$ cat config.mk
export PLATFORM = ihp-sg13g2
export DESIGN_NAME = oam_dma_controller
export DESIGN_NICKNAME = d
export VERILOG_FILES = /design/src/rtl/oam_dma_controller_pkg.sv /design/src/rtl/oam_dma_controller.sv
export SDC_FILE = /design/constraint.sdc
export NUM_CORES = 1
export LEC_CHECK = 0
export BUFFER_PORTS_ARGS = -buffer_cell sg13g2_buf_1
export CORE_MARGIN = 24
export CORE_UTILIZATION = 25
export CTS_BUF_LIST = sg13g2_buf_8 sg13g2_buf_16
export CTS_CLUSTER_SIZE = 4
export DETAILED_ROUTE_END_ITERATION = 8
export PLACE_DENSITY = 0.43
export SYNTH_ARGS = -nofsm -noshare
export SYNTH_HDL_FRONTEND = slang
export SYNTH_SLANG_ARGS = --single-unit
$ cat constraint.sdc
create_clock -name clock -period 1.8 [get_ports clock]
set_clock_uncertainty 0.15 [all_clocks]
set_input_delay 0.09 -clock clock [delete_from_list [all_inputs] [get_ports clock]]
set_output_delay 0.09 -clock clock [all_outputs]
set_load 0.02 [all_outputs]
$ cat src/rtl/oam_dma_controller_pkg.sv
// Shared constants, state encoding and bus helpers for the OAM DMA engine.
// Address map values mirror the DMA register, OAM window and HRAM window.
package oam_dma_controller_pkg;

  localparam logic [15:0] REG_DMA  = 16'hFF46;
  localparam logic [15:0] OAM_BASE = 16'hFE00;
  localparam logic [15:0] HRAM_LO  = 16'hFF80;
  localparam logic [15:0] HRAM_HI  = 16'hFFFE;
  localparam int          DMA_LEN  = 160;
  localparam logic [7:0]  LAST_IDX = 8'(DMA_LEN - 1);

  typedef enum logic [1:0] {
    IDLE  = 2'd0,
    READ  = 2'd1,
    WRITE = 2'd2,
    WAIT  = 2'd3
  } dma_state_t;

  typedef struct packed {
    logic [15:0] addr;
    logic [7:0]  dat;
    logic        rd_n;
    logic        wr_n;
  } mem_bus_t;

  // Pages E0-FF alias echo RAM; fold them back onto C0-DF.
  function automatic logic [7:0] remap_src(input logic [7:0] page);
    return (page >= 8'hE0) ? (page - 8'h20) : page;
  endfunction

  function automatic logic in_hram(input logic [15:0] addr);
    return (addr >= HRAM_LO) && (addr <= HRAM_HI);
  endfunction

endpackage

$ cat src/rtl/oam_dma_controller.sv
// OAM DMA engine at FF46: copies 160 bytes to FE00, one byte per BYTE_CYCLES clocks.
// Owns the CPU bus while active; HRAM accesses stall the copy, all others are blocked.
module oam_dma_controller
  import oam_dma_controller_pkg::*;
#(
  parameter int BYTE_CYCLES = 4
) (
  input  logic        clock,
  input  logic        reset,
  input  logic [15:0] A_cpu,
  input  logic [7:0]  Di_cpu,
  output logic [7:0]  Do_cpu,
  input  logic        rd_cpu_n,
  input  logic        wr_cpu_n,
  output logic [15:0] A_mem,
  output logic [7:0]  Do_mem,
  input  logic [7:0]  Di_mem,
  output logic        rd_mem_n,
  output logic        wr_mem_n,
  output logic        dma_active
);

  localparam int WAIT_W = (BYTE_CYCLES > 3) ? $clog2(BYTE_CYCLES - 2) : 1;
  localparam logic [WAIT_W-1:0] WAIT_LOAD = WAIT_W'((BYTE_CYCLES > 2) ? (BYTE_CYCLES - 3) : 0);

  dma_state_t        state;
  logic [7:0]        src_raw;
  logic [7:0]        src_eff;
  logic [7:0]        idx;
  logic [WAIT_W-1:0] wait_cnt;
  logic [7:0]        latch;
  logic              wr_prev;

  logic     is_reg;
  logic     cpu_hram;
  logic     stall;
  logic     trigger;
  logic     byte_end;
  mem_bus_t bus;

  assign is_reg   = (A_cpu == REG_DMA);
  assign cpu_hram = (!rd_cpu_n || !wr_cpu_n) && in_hram(A_cpu);
  assign stall    = (state != IDLE) && cpu_hram;
  assign trigger  = wr_prev && !wr_cpu_n && is_reg;
  assign byte_end = ((state == WRITE) && (BYTE_CYCLES == 2)) ||
                    ((state == WAIT) && (wait_cnt == '0));

  always_ff @(posedge clock) begin
    if (reset) begin
      state      <= IDLE;
      src_raw    <= 8'h00;
      src_eff    <= 8'h00;
      idx        <= 8'h00;
      wait_cnt   <= '0;
      latch      <= 8'h00;
      wr_prev    <= 1'b1;
      dma_active <= 1'b0;
    end else begin
      wr_prev <= wr_cpu_n;
      if (trigger) begin
        // A new FF46 write always wins, even mid-copy.
        src_raw    <= Di_cpu;
        src_eff    <= remap_src(Di_cpu);
        idx        <= 8'h00;
        wait_cnt   <= '0;
        state      <= READ;
        dma_active <= 1'b1;
      end else if (!stall) begin
        if (byte_end) begin
          if (idx == LAST_IDX) begin
            state      <= IDLE;
            dma_active <= 1'b0;
          end else begin
            idx   <= idx + 8'd1;
            state <= READ;
          end
        end else begin
          case (state)
            READ: begin
              latch <= Di_mem;
              state <= WRITE;
            end
            WRITE: begin
              wait_cnt <= WAIT_LOAD;
              state    <= WAIT;
            end
            WAIT:    wait_cnt <= wait_cnt - WAIT_W'(1);
            default: ;
          endcase
        end
      end
    end
  end

  always_comb begin
    bus    = '{addr: A_cpu, dat: Di_cpu, rd_n: rd_cpu_n, wr_n: wr_cpu_n};
    Do_cpu = Di_mem;
    if ((state == IDLE) || stall) begin
      if (is_reg) begin
        bus.rd_n = 1'b1;
        bus.wr_n = 1'b1;
      end
    end else begin
      // CPU is locked out: reads float high, its strobes never reach memory.
      bus.rd_n = 1'b1;
      bus.wr_n = 1'b1;
      Do_cpu   = 8'hFF;
      case (state)
        READ: begin
          bus.addr = {src_eff, idx};
          bus.rd_n = 1'b0;
        end
        WRITE: begin
          bus.addr = OAM_BASE + {8'h00, idx};
          bus.dat  = latch;
          bus.wr_n = 1'b0;
        end
        default: ;
      endcase
    end
    if (is_reg) Do_cpu = src_raw;
  end

  assign A_mem    = bus.addr;
  assign Do_mem   = bus.dat;
  assign rd_mem_n = bus.rd_n;
  assign wr_mem_n = bus.wr_n;

endmodule

# --- Word level (Yosys, flattened, before mapping) ---
# Index checks and enable logic that the tools add are counted.
# Widths: inputs -> output; s select.
word_totals:
  ff_bits: 37
  output_inout_bits: 35
  elab_cells: 71
classes:
  addsub: 4
  order_cmp: 3
  eq_ne: 6
  muxes: 20
  bitwise: 5
  n_reduce_logical: 24
ops:
  columns: ["cell", "count"]
  rows:
  - ["$mux 8", 4]
  - ["$pmux 16 s2", 1]
  - ["$mux 24", 1]
  - ["$eq 16x16->1 const B", 1]
  - ["$ge 16x16->1 const B", 1]
  - ["$le 16x16->1 const B", 1]
  - ["$add 10x9->11 const A", 1]
  - ["$mux 1", 9]
  - ["$reduce_and 3->1", 3]
  - ["$add 8x1->8 const B", 1]
  - ["$eq 8x8->1 const B", 1]
  - ["$ge 8x8->1 const B", 1]
  - ["$reduce_bool 2->1", 4]
  - ["$sub 8x6->8 const B", 1]
  - ["$logic_and 1x1->1", 6]
  - ["$mux 2", 3]
  - ["$not 1->1", 5]
  - ["$eq 2x2->1 const B", 2]
  - ["$pmux 2 s2", 1]
  - ["$reduce_and 2->1", 2]
  - ["$reduce_and 4->1", 1]
  - ["$reduce_bool 4->1", 1]
  - ["$reduce_bool 3->1", 1]
  - ["$eq 2x1->1 const B", 1]
  - ["other kinds (7)", 9]

# --- Depth between registers and ports, before layout ---
# Gate-level depths: netlist of the first run.
depth:
  depth_word: 7
  ltp_mapped: 8
  mapped_depth_nobuf: 5

# --- Worst setup path after synthesis of the first run ---
# Ideal clock, no wire load.
synth_path:
  kind: "reg-to-reg"
  start: "register state[1]"
  end: "register latch[0]"
  setup_ns: 0.122
  t_arrival_ns: 1.120
  path_slack_ns: 0.408
  stages_incl_launch_ff: 8
  n_path_buf: 2
  period_less_slack_ns: 1.392
  cell_sequence: "dfrbpq_1 -> buf_8 -> o21ai_1 -> or4_2 -> buf_8 -> nor2_2 -> nor4_2 -> mux2_1"
synth_between:
  elab_chain_len: 4
  word_cells_on_any_way: 8
  cone_classes: "eq/ne (2); bitwise (2); reduce/logical (4)"
synth_lines:
  columns: ["item", "line", "rtl"]
  rows:
  - ["from (decl)", "oam_dma_controller.sv:26", "dma_state_t state;"]
  - ["from (signal assigned)", "oam_dma_controller.sv:50", "state <= IDLE;"]
  - ["from (signal assigned)", "oam_dma_controller.sv:66", "state <= READ;"]
  - ["from (signal assigned)", "oam_dma_controller.sv:71", "state <= IDLE;"]
  - ["$eq 2x2->1 / $reduce_bool 2->1 (equally long branches)", "oam_dma_controller.sv:46, oam_dma_controller.sv:43", null]
  - ["$logic_and 1x1->1, on equally long branches", "oam_dma_controller.sv:46, oam_dma_controller.sv:43", null]
  - ["$not 1->1 (no source line)", null, null]
  - ["$reduce_and 4->1 (no source line) *", null, null]
  - ["to (signal assigned)", "oam_dma_controller.sv:80", "latch <= Di_mem;"]
  - ["to (decl)", "oam_dma_controller.sv:31", "logic [7:0] latch;"]
# Mark *: on every way between the ends. The rest lies on a longest branch, timed or not.
# A chain may end at the register's enable or synchronous reset.

# --- Final worst setup path of the first run ---
layout_path:
  start: "register state[0]"
  end: "output Do_mem[5]"
layout_between:
  elab_chain_len: 4
  word_cells_on_any_way: 7
  cone_classes: "eq/ne (1); mux (2); reduce/logical (4)"
layout_lines:
  columns: ["item", "line", "rtl"]
  rows:
  - ["$reduce_bool 2->1", "oam_dma_controller.sv:43", "assign stall = (state != IDLE) && cpu_hram;"]
  - ["$logic_and 1x1->1", "oam_dma_controller.sv:43", null]
  - ["$logic_or 1x1->1", "oam_dma_controller.sv:98", "if ((state == IDLE) || stall) begin"]
  - ["$mux 24 *", "oam_dma_controller.sv:98", null]
  - ["to (decl)", "oam_dma_controller.sv:16", "output logic [7:0] Do_mem,"]
# Marks and branches as above.

==> results.yml, run 1 <==
status:
  status: "complete, no violations"
synthesis:
  syn_area_um2: 3940
  ys.warnings.count: 1
  ys_types: 34
  avgSynthCellArea_um2: 14.4
  ys_seq_area_share_pct: 37.3
  syn_inst: 273
  synth-main-ff-cell: "dfrbpq_1"
  ys_ff_latch: 30
critical_path:
  cp_data_arrival_time_ps: 1440
  end_kind: "output port"
  worstPathRequired_ps: 1560
  crit_fanout: 8
  startpoint_type: "flip-flop"
  worstSetupPathType: "reg2out"
route:
  wl_metal2_um: 5330
  drc_errors: 0
  ant_nets: 0
  dr_wl_metal4_um: 105
  wl_metal3_um: 4720
  viasPerCell: 5.35
  top_layer_used: "Metal4"
  vias: 2145
  first_iter_violations: 57
  wl_um: 10200
  first_pass_iters: 4
  drt-wirelength-per-cell_um: 25.3
pwr:
  ir_worst_vdd_mv: 6.29
  p_leak_nw: 643
  powerDensity_nw_per_um2: 317
cells_and_area:
  diodes: 0
  final_util_pct: 33.3
  nets: 437
  syn2layout_area_growth_pct: 27.9
  drive_gt1_share_pct: 4.99
timing:
  fmax_ghz: 0.596
  finalSetupTns_ps: 0
  rsz0062_at_grt: "false"
  max_slew.worst_pin.slew_ps: 559
  finalSetupViolations: 0
  hold_viol: 0
  holdWs_ps: 7.41
  period_minus_slack_ps: 1680
  drv_fanout: 0
  min_period_over_period_pct: 93.3
  slew_viol_final: 0
  slew_headroom_pct: 77.7
floorplanning:
  die_w_um: 174
  tapCellCount: 0
  start_util_pct: 26.0
  fp.dieH_um: 174
  core_um2: 15200
  fp-row-count: 32
  dieArea_um2: 30100
  ioPinCount: 71
grt:
  grt_pass1_wl_um: 15400
  grt_use_total_pct: 4.59
  grt_pass1_vias: 2264
  grt-ovfl-total: 0
  grt_max_degree: 9
  antenna_found_initial: 0
placement:
  place_hpwl_um: 8480
  place_congestion: 0.530
  portBuffers: 70
cts:
  cts_resized: 0
  cts.sinks: 30
  clkTransAtPathRegs_ps: 20
  ctsRootBufferMaster: "buf_8"
  numCtsBuffers: 9
  htree_levels: 3
  cts_max_path_buffers: 2
  cts_tree: "done"
  worstSkewPairLatency_ps: 170
run:
  cap_viol_max_count: 0
hold_path:
  hold_path.class: "in2reg"
## critical path, cell delays in order, from the launching register on
cell and delay [ps]:
dfrbpq_1 180, o21ai_1 90, or4_2 260, o21ai_1 150, buf_1 190, nor2_1 120
mux2_1 160, buf_1 130
## power by group
part / switching, W / internal (W) / total, W
registers: 0.000000153 / 0.000903 / 0.000903
logic: 0.0000790 / 0.0000566 / 0.000136
clock network: 0.000192 / 0.000369 / 0.000561
## through the flow
step	std cells	total power, W	cell area, um2	setup slack, ps
2_1_floorplan	302	0.000980	4150	408
3_3_place_gp	380	0.00104	4670	123
3_5_place_dp	380	0.00104	4670	94.2
4_1_cts	401	0.00162	5040	89.3
5_1_grt	401	0.00167	5040	2.29
6_report	401	0.00160	5040	121
## Yosys cell counts, types with 4 or more instances
cell type | count | area (um2)
nand3_1 | 5 | 45.4
nor2_1 | 21 | 152
o21ai_1 | 24 | 218
nor3_1 | 15 | 136
dfrbpq_1 | 30 | 1470
a21oi_1 | 17 | 154
inv_1 | 24 | 131
nand2_1 | 14 | 102
a22oi_1 | 16 | 174
nand4_1 | 6 | 65.3
mux2_1 | 28 | 508
buf_1 | 9 | 65.3
nor4_1 | 4 | 43.5
nand2b_1 | 11 | 99.8
buf_2 | 5 | 45.4
nor2b_1 | 19 | 172
## worst paths after layout
kind	startpoint	to	slack, ps	cells past startpoint
worst min-delay path	reset	dma_active	7	2
worst min register to register	src_raw[5]	src_raw[5]	150	2
worst max register to register	state[0]	latch[4]	260	5
worst max-delay path	state[0]	Do_mem[5]	120	7
## placed cells by master (no fill, tap or decap), types with 2 or more instances in the layout
master          n
nor2_1         21
nand4_1         6
buf_8          10
o21ai_1        24
or2_1           3
a22oi_1        16
nand3_1         5
dfrbpq_1       30
buf_2           2
nand2_1        14
tiehi          30
a21oi_1        17
or3_1           3
nor3_1         15
mux2_1         28
nor4_1          4
buf_1          95
nand2b_1       11
nor2b_1        19
nor4_2          2
dlygate4sd3_1   8
inv_1          26
## kinds of logic (layout without fill, tap and decap cells)
kind of cell | count (synthesis) | after routing | synth area share [%]
other cells | 1 | 30 | 0.184
flops | 30 | 30 | 37.3
buf+inv | 42 | 141 | 8.28
compound gates | 58 | 58 | 14.2
mux | 29 | 29 | 13.4
xor+xnor | 1 | 1 | 0.368
simple gates | 112 | 112 | 26.3
## registers in the layout (all words and copies together) (netlist names)
signal      count
src_eff         2
wr_prev         1
idx             8
dma_active      1
wait_cnt        1
state           2
src_raw         7
latch           8
## metal layers
| layer | vias to the layer above | GRT usage (%) |
|---|---|---|
| Metal5 | - | 0 |
| Metal4 | 0 | 0 |
| Metal3 | 20 | 7.81 |
| Metal2 | 931 | 10.9 |
| Metal1 | 1194 | - |
## layout make-up
type / instances / area (um2)
fillers: 1050 / 10100
multi-input cells: 200 / 2140
flip-flops and latches: 30 / 1470
repair buffers: 106 / 862
tie cells: 30 / 218
clock buffers: 9 / 212
inverters: 24 / 131
clock inverters: 2 / 10.9
## what timing repair did
| item | CTS | global route |
|---|---|---|
| setup endpoints to repair | 7 | 0 |
| hold buffers | 8 | 0 |
| setup buffers | 2 | 0 |
| hold endpoints to repair | 9 | 0 |
(Power assumes the default switching activity.)
==> run 2, diff against run 1 <==
--- a/config.mk
+++ b/config.mk
@@ -11,7 +11,6 @@
 export CTS_BUF_LIST = sg13g2_buf_8 sg13g2_buf_16
 export CTS_CLUSTER_SIZE = 4
 export DETAILED_ROUTE_END_ITERATION = 8
-export PLACE_DENSITY = 0.43
 export SYNTH_ARGS = -nofsm -noshare
 export SYNTH_HDL_FRONTEND = slang
 export SYNTH_SLANG_ARGS = --single-unit
==> run 2 against run 1 <==
Total power rose by 0.53%. Via count rose by 2.9%. Highest routed layer unchanged. Setup slack got worse by 5.8 ps. Largest cell class unchanged.
==> results.yml, run 2 (same netlist as run 1, synthesis figures left out) <==
critical_path:
  crit_fanout: 8
  cp_num_buf_inv: 3
  worstPathCellList: "o21ai_1 > or4_2 > buf_1 > o21ai_1 > buf_1 > nand2_1 > o21ai_1 > buf_1"
  worstPathRequired_ps: 1560
  crit_family: "buffers and inverters"
  end_kind: "output port"
  critPathMaxStageDelay_ps: 240
  cp_data_arrival_time_ps: 1440
  startpoint_type: "flip-flop"
  worstSetupPathType: "reg2out"
  crit_slowest_cell: "or4_2"
timing:
  rsz0062_at_grt: "false"
  slew_headroom_pct: 75.7
  holdWs_ps: 2.07
  period_minus_slack_ps: 1680
  fmax_ghz: 0.594
  finalSetupViolations: 0
  finalSetupTns_ps: 0
  max_slew.worst_pin.slew_ps: 610
  setup_slack_ps: 115
  min_period_over_period_pct: 93.6
  drv_fanout: 0
  hold_viol: 0
  slew_viol_final: 0
pwr:
  p_leak_nw: 649
  powerDensity_nw_per_um2: 320
  ir_worst_vdd_mv: 4.27
  power_w: 0.00161
floorplanning:
  die_w_um: 174
  start_util_pct: 26.0
  fp.dieH_um: 174
  tapCellCount: 0
  ioPinCount: 71
  core_um2: 15200
  fp-row-count: 32
  dieArea_um2: 30100
grt:
  grt_pass1_wl_um: 15700
  grt_pass1_vias: 2275
  grt-ovfl-total: 0
  grt_max_degree: 9
  antenna_found_initial: 0
  grt_use_total_pct: 4.61
placement:
  place_inst: 382
  portBuffers: 70
  place_hpwl_um: 8350
  pre_cts_slack_ps: 122
  place_congestion: 0.569
cells_and_area:
  syn2layout_area_growth_pct: 27.5
  nets: 436
  drive_gt1_share_pct: 5.00
  fin_cells: 400
  layout_commonest_cell: "buf_1"
  final_cell_mix: "95 x buf_1, 30 x dfrbpq_1, 30 x tiehi"
  diodes: 0
  reg_top3: "idx (8), latch (8), src_raw (7)"
  seqCellArea_um2: 1470
  fillerInstances: 1022
  multi_input_area_um2: 2140
route:
  wl_metal2_um: 5280
  first_iter_violations: 135
  dr_wl_metal4_um: 281
  drt-wirelength-per-cell_um: 25.6
  vias: 2208
  ant_nets: 0
  top_layer_used: "Metal4"
  viasPerCell: 5.52
  wl_metal3_um: 4690
  drc_errors: 0
  first_pass_iters: 4
  wl_um: 10200
cts:
  worstSkewPairLatency_ps: 170
  numCtsBuffers: 9
  cts.sinks: 30
  cts_tree: "done"
  clkTransAtPathRegs_ps: 20
  ctsRootBufferMaster: "buf_8"
  cts_max_path_buffers: 2
  cts_setup_buffers: 0
  htree_levels: 3
status:
  status: "complete, no violations"
run:
  cap_viol_max_count: 0
hold_path:
  hold_path.class: "in2reg"
-- run 2: changes by cell type in the layout (fill, tap and decap cells not counted) --
cell / change
dlygate4sd3_1: -1
-- run 2: path summary, 6_finish.rpt --
check        cells after the start  startpoint    endpoint  slack, ps
min                              3   Di_cpu[7]  src_raw[7]          2
max                              8    state[0]    A_mem[8]        120
max reg2reg                      4    state[0]    latch[5]        250
min reg2reg                      2  dma_active  dma_active        160
-- run 2: layout make-up --
class                           count  share of cell area (%)
Clock buffer                        9                    4.22
Clock inverter                      2                   0.217
Inverter                           24                    2.60
Multi-Input combinational cell    200                    42.6
Sequential cell                    30                    29.2
Tie cell                           30                    4.33
Timing Repair Buffer              105                    16.8
-- run 2: power by group --
part           switching [W]  internal (W)  total [W]
clock               0.000198      0.000369   0.000567
sequential       0.000000137      0.000903   0.000903
combinational      0.0000820     0.0000560   0.000138
total               0.000280       0.00133    0.00161
-- run 2: what timing repair did --
action	in CTS	in global routing
hold buffers	7	0
setup endpoints to repair	0	3
gates resized for setup	0	1
hold endpoints to repair	8	0
-- run 2: routing by layer --
layer   up-vias  global-route usage [%]
Metal4        0                   0.102
Metal1     1198                       -
Metal3       53                    7.60
Metal5        -                       0
Metal2      957                    11.1
-- run 2: metrics by stage --
stage	area (um2)	util, %
2_1_floorplan	4150	-
3_3_place_gp	4690	30.9
3_5_place_dp	4690	30.9
4_1_cts	5020	33.2
5_1_grt	5030	33.2
6_report	5030	33.2
-- run 2: worst reg2reg max path: stages (launching register included) --
cell      delay, ps
dfrbpq_1        180
buf_1           130
inv_1           150
nor4_2          550
mux2_1          270
==> run 3, diff against run 2 <==
--- a/config.mk
+++ b/config.mk
@@ -7,7 +7,7 @@
 export LEC_CHECK = 0
 export BUFFER_PORTS_ARGS = -buffer_cell sg13g2_buf_1
 export CORE_MARGIN = 24
-export CORE_UTILIZATION = 25
+export CORE_UTILIZATION = 30
 export CTS_BUF_LIST = sg13g2_buf_8 sg13g2_buf_16
 export CTS_CLUSTER_SIZE = 4
 export DETAILED_ROUTE_END_ITERATION = 8
==> constraint.sdc (replaced) <==
create_clock -name clock -period 1.8 [get_ports clock]
set_clock_uncertainty 0.15 [all_clocks]
set_input_delay 0.27 -clock clock [delete_from_list [all_inputs] [get_ports clock]]
set_output_delay 0.27 -clock clock [all_outputs]
set_load 0.02 [all_outputs]
==> run 3 against run 2 <==
Global-route usage up 0.52 points. Sequential share of layout area down 2.4 points. Total power up 1.3%. Non-clock buffer count up 24. Clock-buffer cell count unchanged. Flip-flop and latch count unchanged. Utilization up 11 points. Die area down 12%. First-iteration DRC count unchanged. Final cell count up 6.0%. Fmax down 7.5%. The flow now finishes with violations (negative setup slack).
==> results.yml, run 3 (same netlist as run 1, synthesis figures left out) <==
critical_path:
  worstSetupPathType: "in2out"
  startpoint_type: "primary input"
  critPathMaxStageDelay_ps: 190
  crit_path_end: "Do_mem[5]"
  worstPathRequired_ps: 1380
  r2r-start: "state[0]"
  worstPathCellList: "buf_1 > nand4_1 > nor2b_2 > buf_1 > o21ai_1 > buf_1 > buf_2 > nor2_2 > mux2_1 > buf_8"
  startpoint: "A_cpu[3]"
  crit_family: "buffers and inverters"
  worst-r2r-setup-slack_ps: 160
  cp_num_buf_inv: 5
  crit_fanout: 4
  r2r-end: "latch[6]"
  end_kind: "output port"
  cp_data_arrival_time_ps: 1400
  cp.depth: 10
  crit_slowest_cell: "mux2_1"
  crit_path_frequent_cell: "buf_1"
  reg2reg_depth: 6
route:
  viasPerCell: 5.53
  wl_um: 10300
  first_iter_violations: 135
  drc_errors: 0
  vias: 2346
  drt-wirelength-per-cell_um: 24.2
  first_pass_iters: 4
  ant_nets: 0
grt:
  grt_use_total_pct: 5.14
  grt_max_degree: 9
  grt_pass1_wl_um: 15200
  grt-ovfl-total: 0
  antenna_found_initial: 0
  grt_pass1_vias: 2344
pwr:
  ir_worst_vdd_mv: 4.39
  p_sw_w: 0.000277
  p_leak_nw: 464
  seq_power_share_pct: 55.5
  switching_share_pct: 17.0
  powerDensity_nw_per_um2: 297
  pwr-share-comb_pct: 10.1
  p_int_w: 0.00135
  clkPwrFrac_pct: 34.5
floorplanning:
  fp.dieH_um: 163
  ioPinCount: 71
  die_w_um: 163
  start_util_pct: 31.5
  tapCellCount: 0
  fp-row-count: 29
  core_um2: 12500
  dieArea_um2: 26500
cts:
  ctsRootBufferMaster: "buf_8"
  postCtsHoldBufs: 0
  cts_max_path_buffers: 2
  worstSkewPairLatency_ps: 170
  htree_levels: 3
  clkTransAtPathRegs_ps: 20
  cts.sinks: 30
  numCtsBuffers: 9
  cts_tree: "done"
timing:
  holdWs_ps: 133
  rsz0062_at_grt: "true"
  drv_fanout: 0
  slew_headroom_pct: 77.1
  min_period_over_period_pct: 101
  finalSetupTns_ps: -67.7
  max_slew.worst_pin.slew_ps: 573
  period_minus_slack_ps: 1820
  setup_slack_ps: -22.5
  slew_viol_final: 0
  hold_viol: 0
  fmax_ghz: 0.549
  finalSetupViolations: 9
status:
  status: "finished with violations"
  violations: "negative setup slack"
cells_and_area:
  fin_cells: 424
  multi_input_area_um2: 2160
  final_cell_mix: "75 x buf_1, 38 x buf_2, 30 x tiehi"
  drive_gt1_share_pct: 17.7
  syn2layout_area_growth_pct: 39.0
  reg_top3: "idx (8), latch (8), src_raw (7)"
  final_util_pct: 43.8
  fillerInstances: 797
  diodes: 0
  layout_commonest_cell: "buf_1"
  nets: 460
  seqCellArea_um2: 1470
hold_path:
  hold_path.class: "in2reg"
  holdPathStages: 3
placement:
  portBuffers: 70
  place_inst: 401
  place_congestion: 0.560
  place_hpwl_um: 8290
run:
  cap_viol_max_count: 0
run 3: changes by cell type in the layout (fill, tap and decap cells not counted), moves of 2 or more:
cell	change
buf_1	-20
dlygate4sd3_1	-7
nor2_2	+2
nor2_1	-2
buf_8	+13
buf_2	+36
run 3: how the worst min path moves through the flow:
stage / slack [ps] / to / start
finish: 130 / src_raw[1] / Di_cpu[1]
global route: 130 / src_raw[1] / Di_cpu[1]
CTS: 130 / src_raw[1] / Di_cpu[1]
detailed placement: 150 / src_eff[5] / src_eff[5]
global placement: 140 / src_eff[5] / src_eff[5]
floorplan: 130 / src_raw[5] / src_raw[5]
run 3: worst min-delay path, stage by stage:
cell     delay (ps)
buf_1            60
nand2_1          30
a21oi_1          50
run 3: area by class of cell:
class / count / share of cell area, %
Inverter: 24 / 2.38
Timing Repair Buffer: 129 / 23.3
Multi-Input combinational cell: 200 / 39.4
Sequential cell: 30 / 26.9
Clock buffer: 9 / 3.87
Clock inverter: 2 / 0.199
Tie cell: 30 / 3.97
run 3: repair_timing:
item / in CTS / in global routing
gates resized for setup: 9 / 55
pin swaps: 4 / 24
setup buffers: 3 / 10
endpoints found under the setup margin: 30 / 34
run 3: power groups by stage:
stage / Combinational [W] / Clock (W) / Sequential, W
after floorplan: 0.0000698 / 0 / 0.000910
after global placement: 0.000132 / 0 / 0.000910
after detailed placement: 0.000134 / 0 / 0.000910
after CTS: 0.000137 / 0.000576 / 0.000903
after global routing: 0.000179 / 0.000608 / 0.000902
final: 0.000164 / 0.000561 / 0.000903
run 3: metal layers:
metal / up-vias / track usage (%) / wire (um)
Metal1: 1242 / - / -
Metal2: 1059 / 11.6 / 5260
Metal3: 45 / 9.15 / 4840
Metal4: 0 / 0 / 169
Metal5: - / 0 / 0
run 3: metrics by stage:
| step | total power (W) | worst slack (ps) | cell area [um2] |
|---|---|---|---|
| floorplan | 0.000980 | 114 | 4150 |
| detailed placement | 0.00104 | -52.0 | 4850 |
| global placement | 0.00104 | -9.26 | 4850 |
| finish | 0.00163 | -22.5 | 5480 |
| CTS | 0.00162 | -9.45 | 5130 |
| global route | 0.00169 | -84.4 | 5480 |
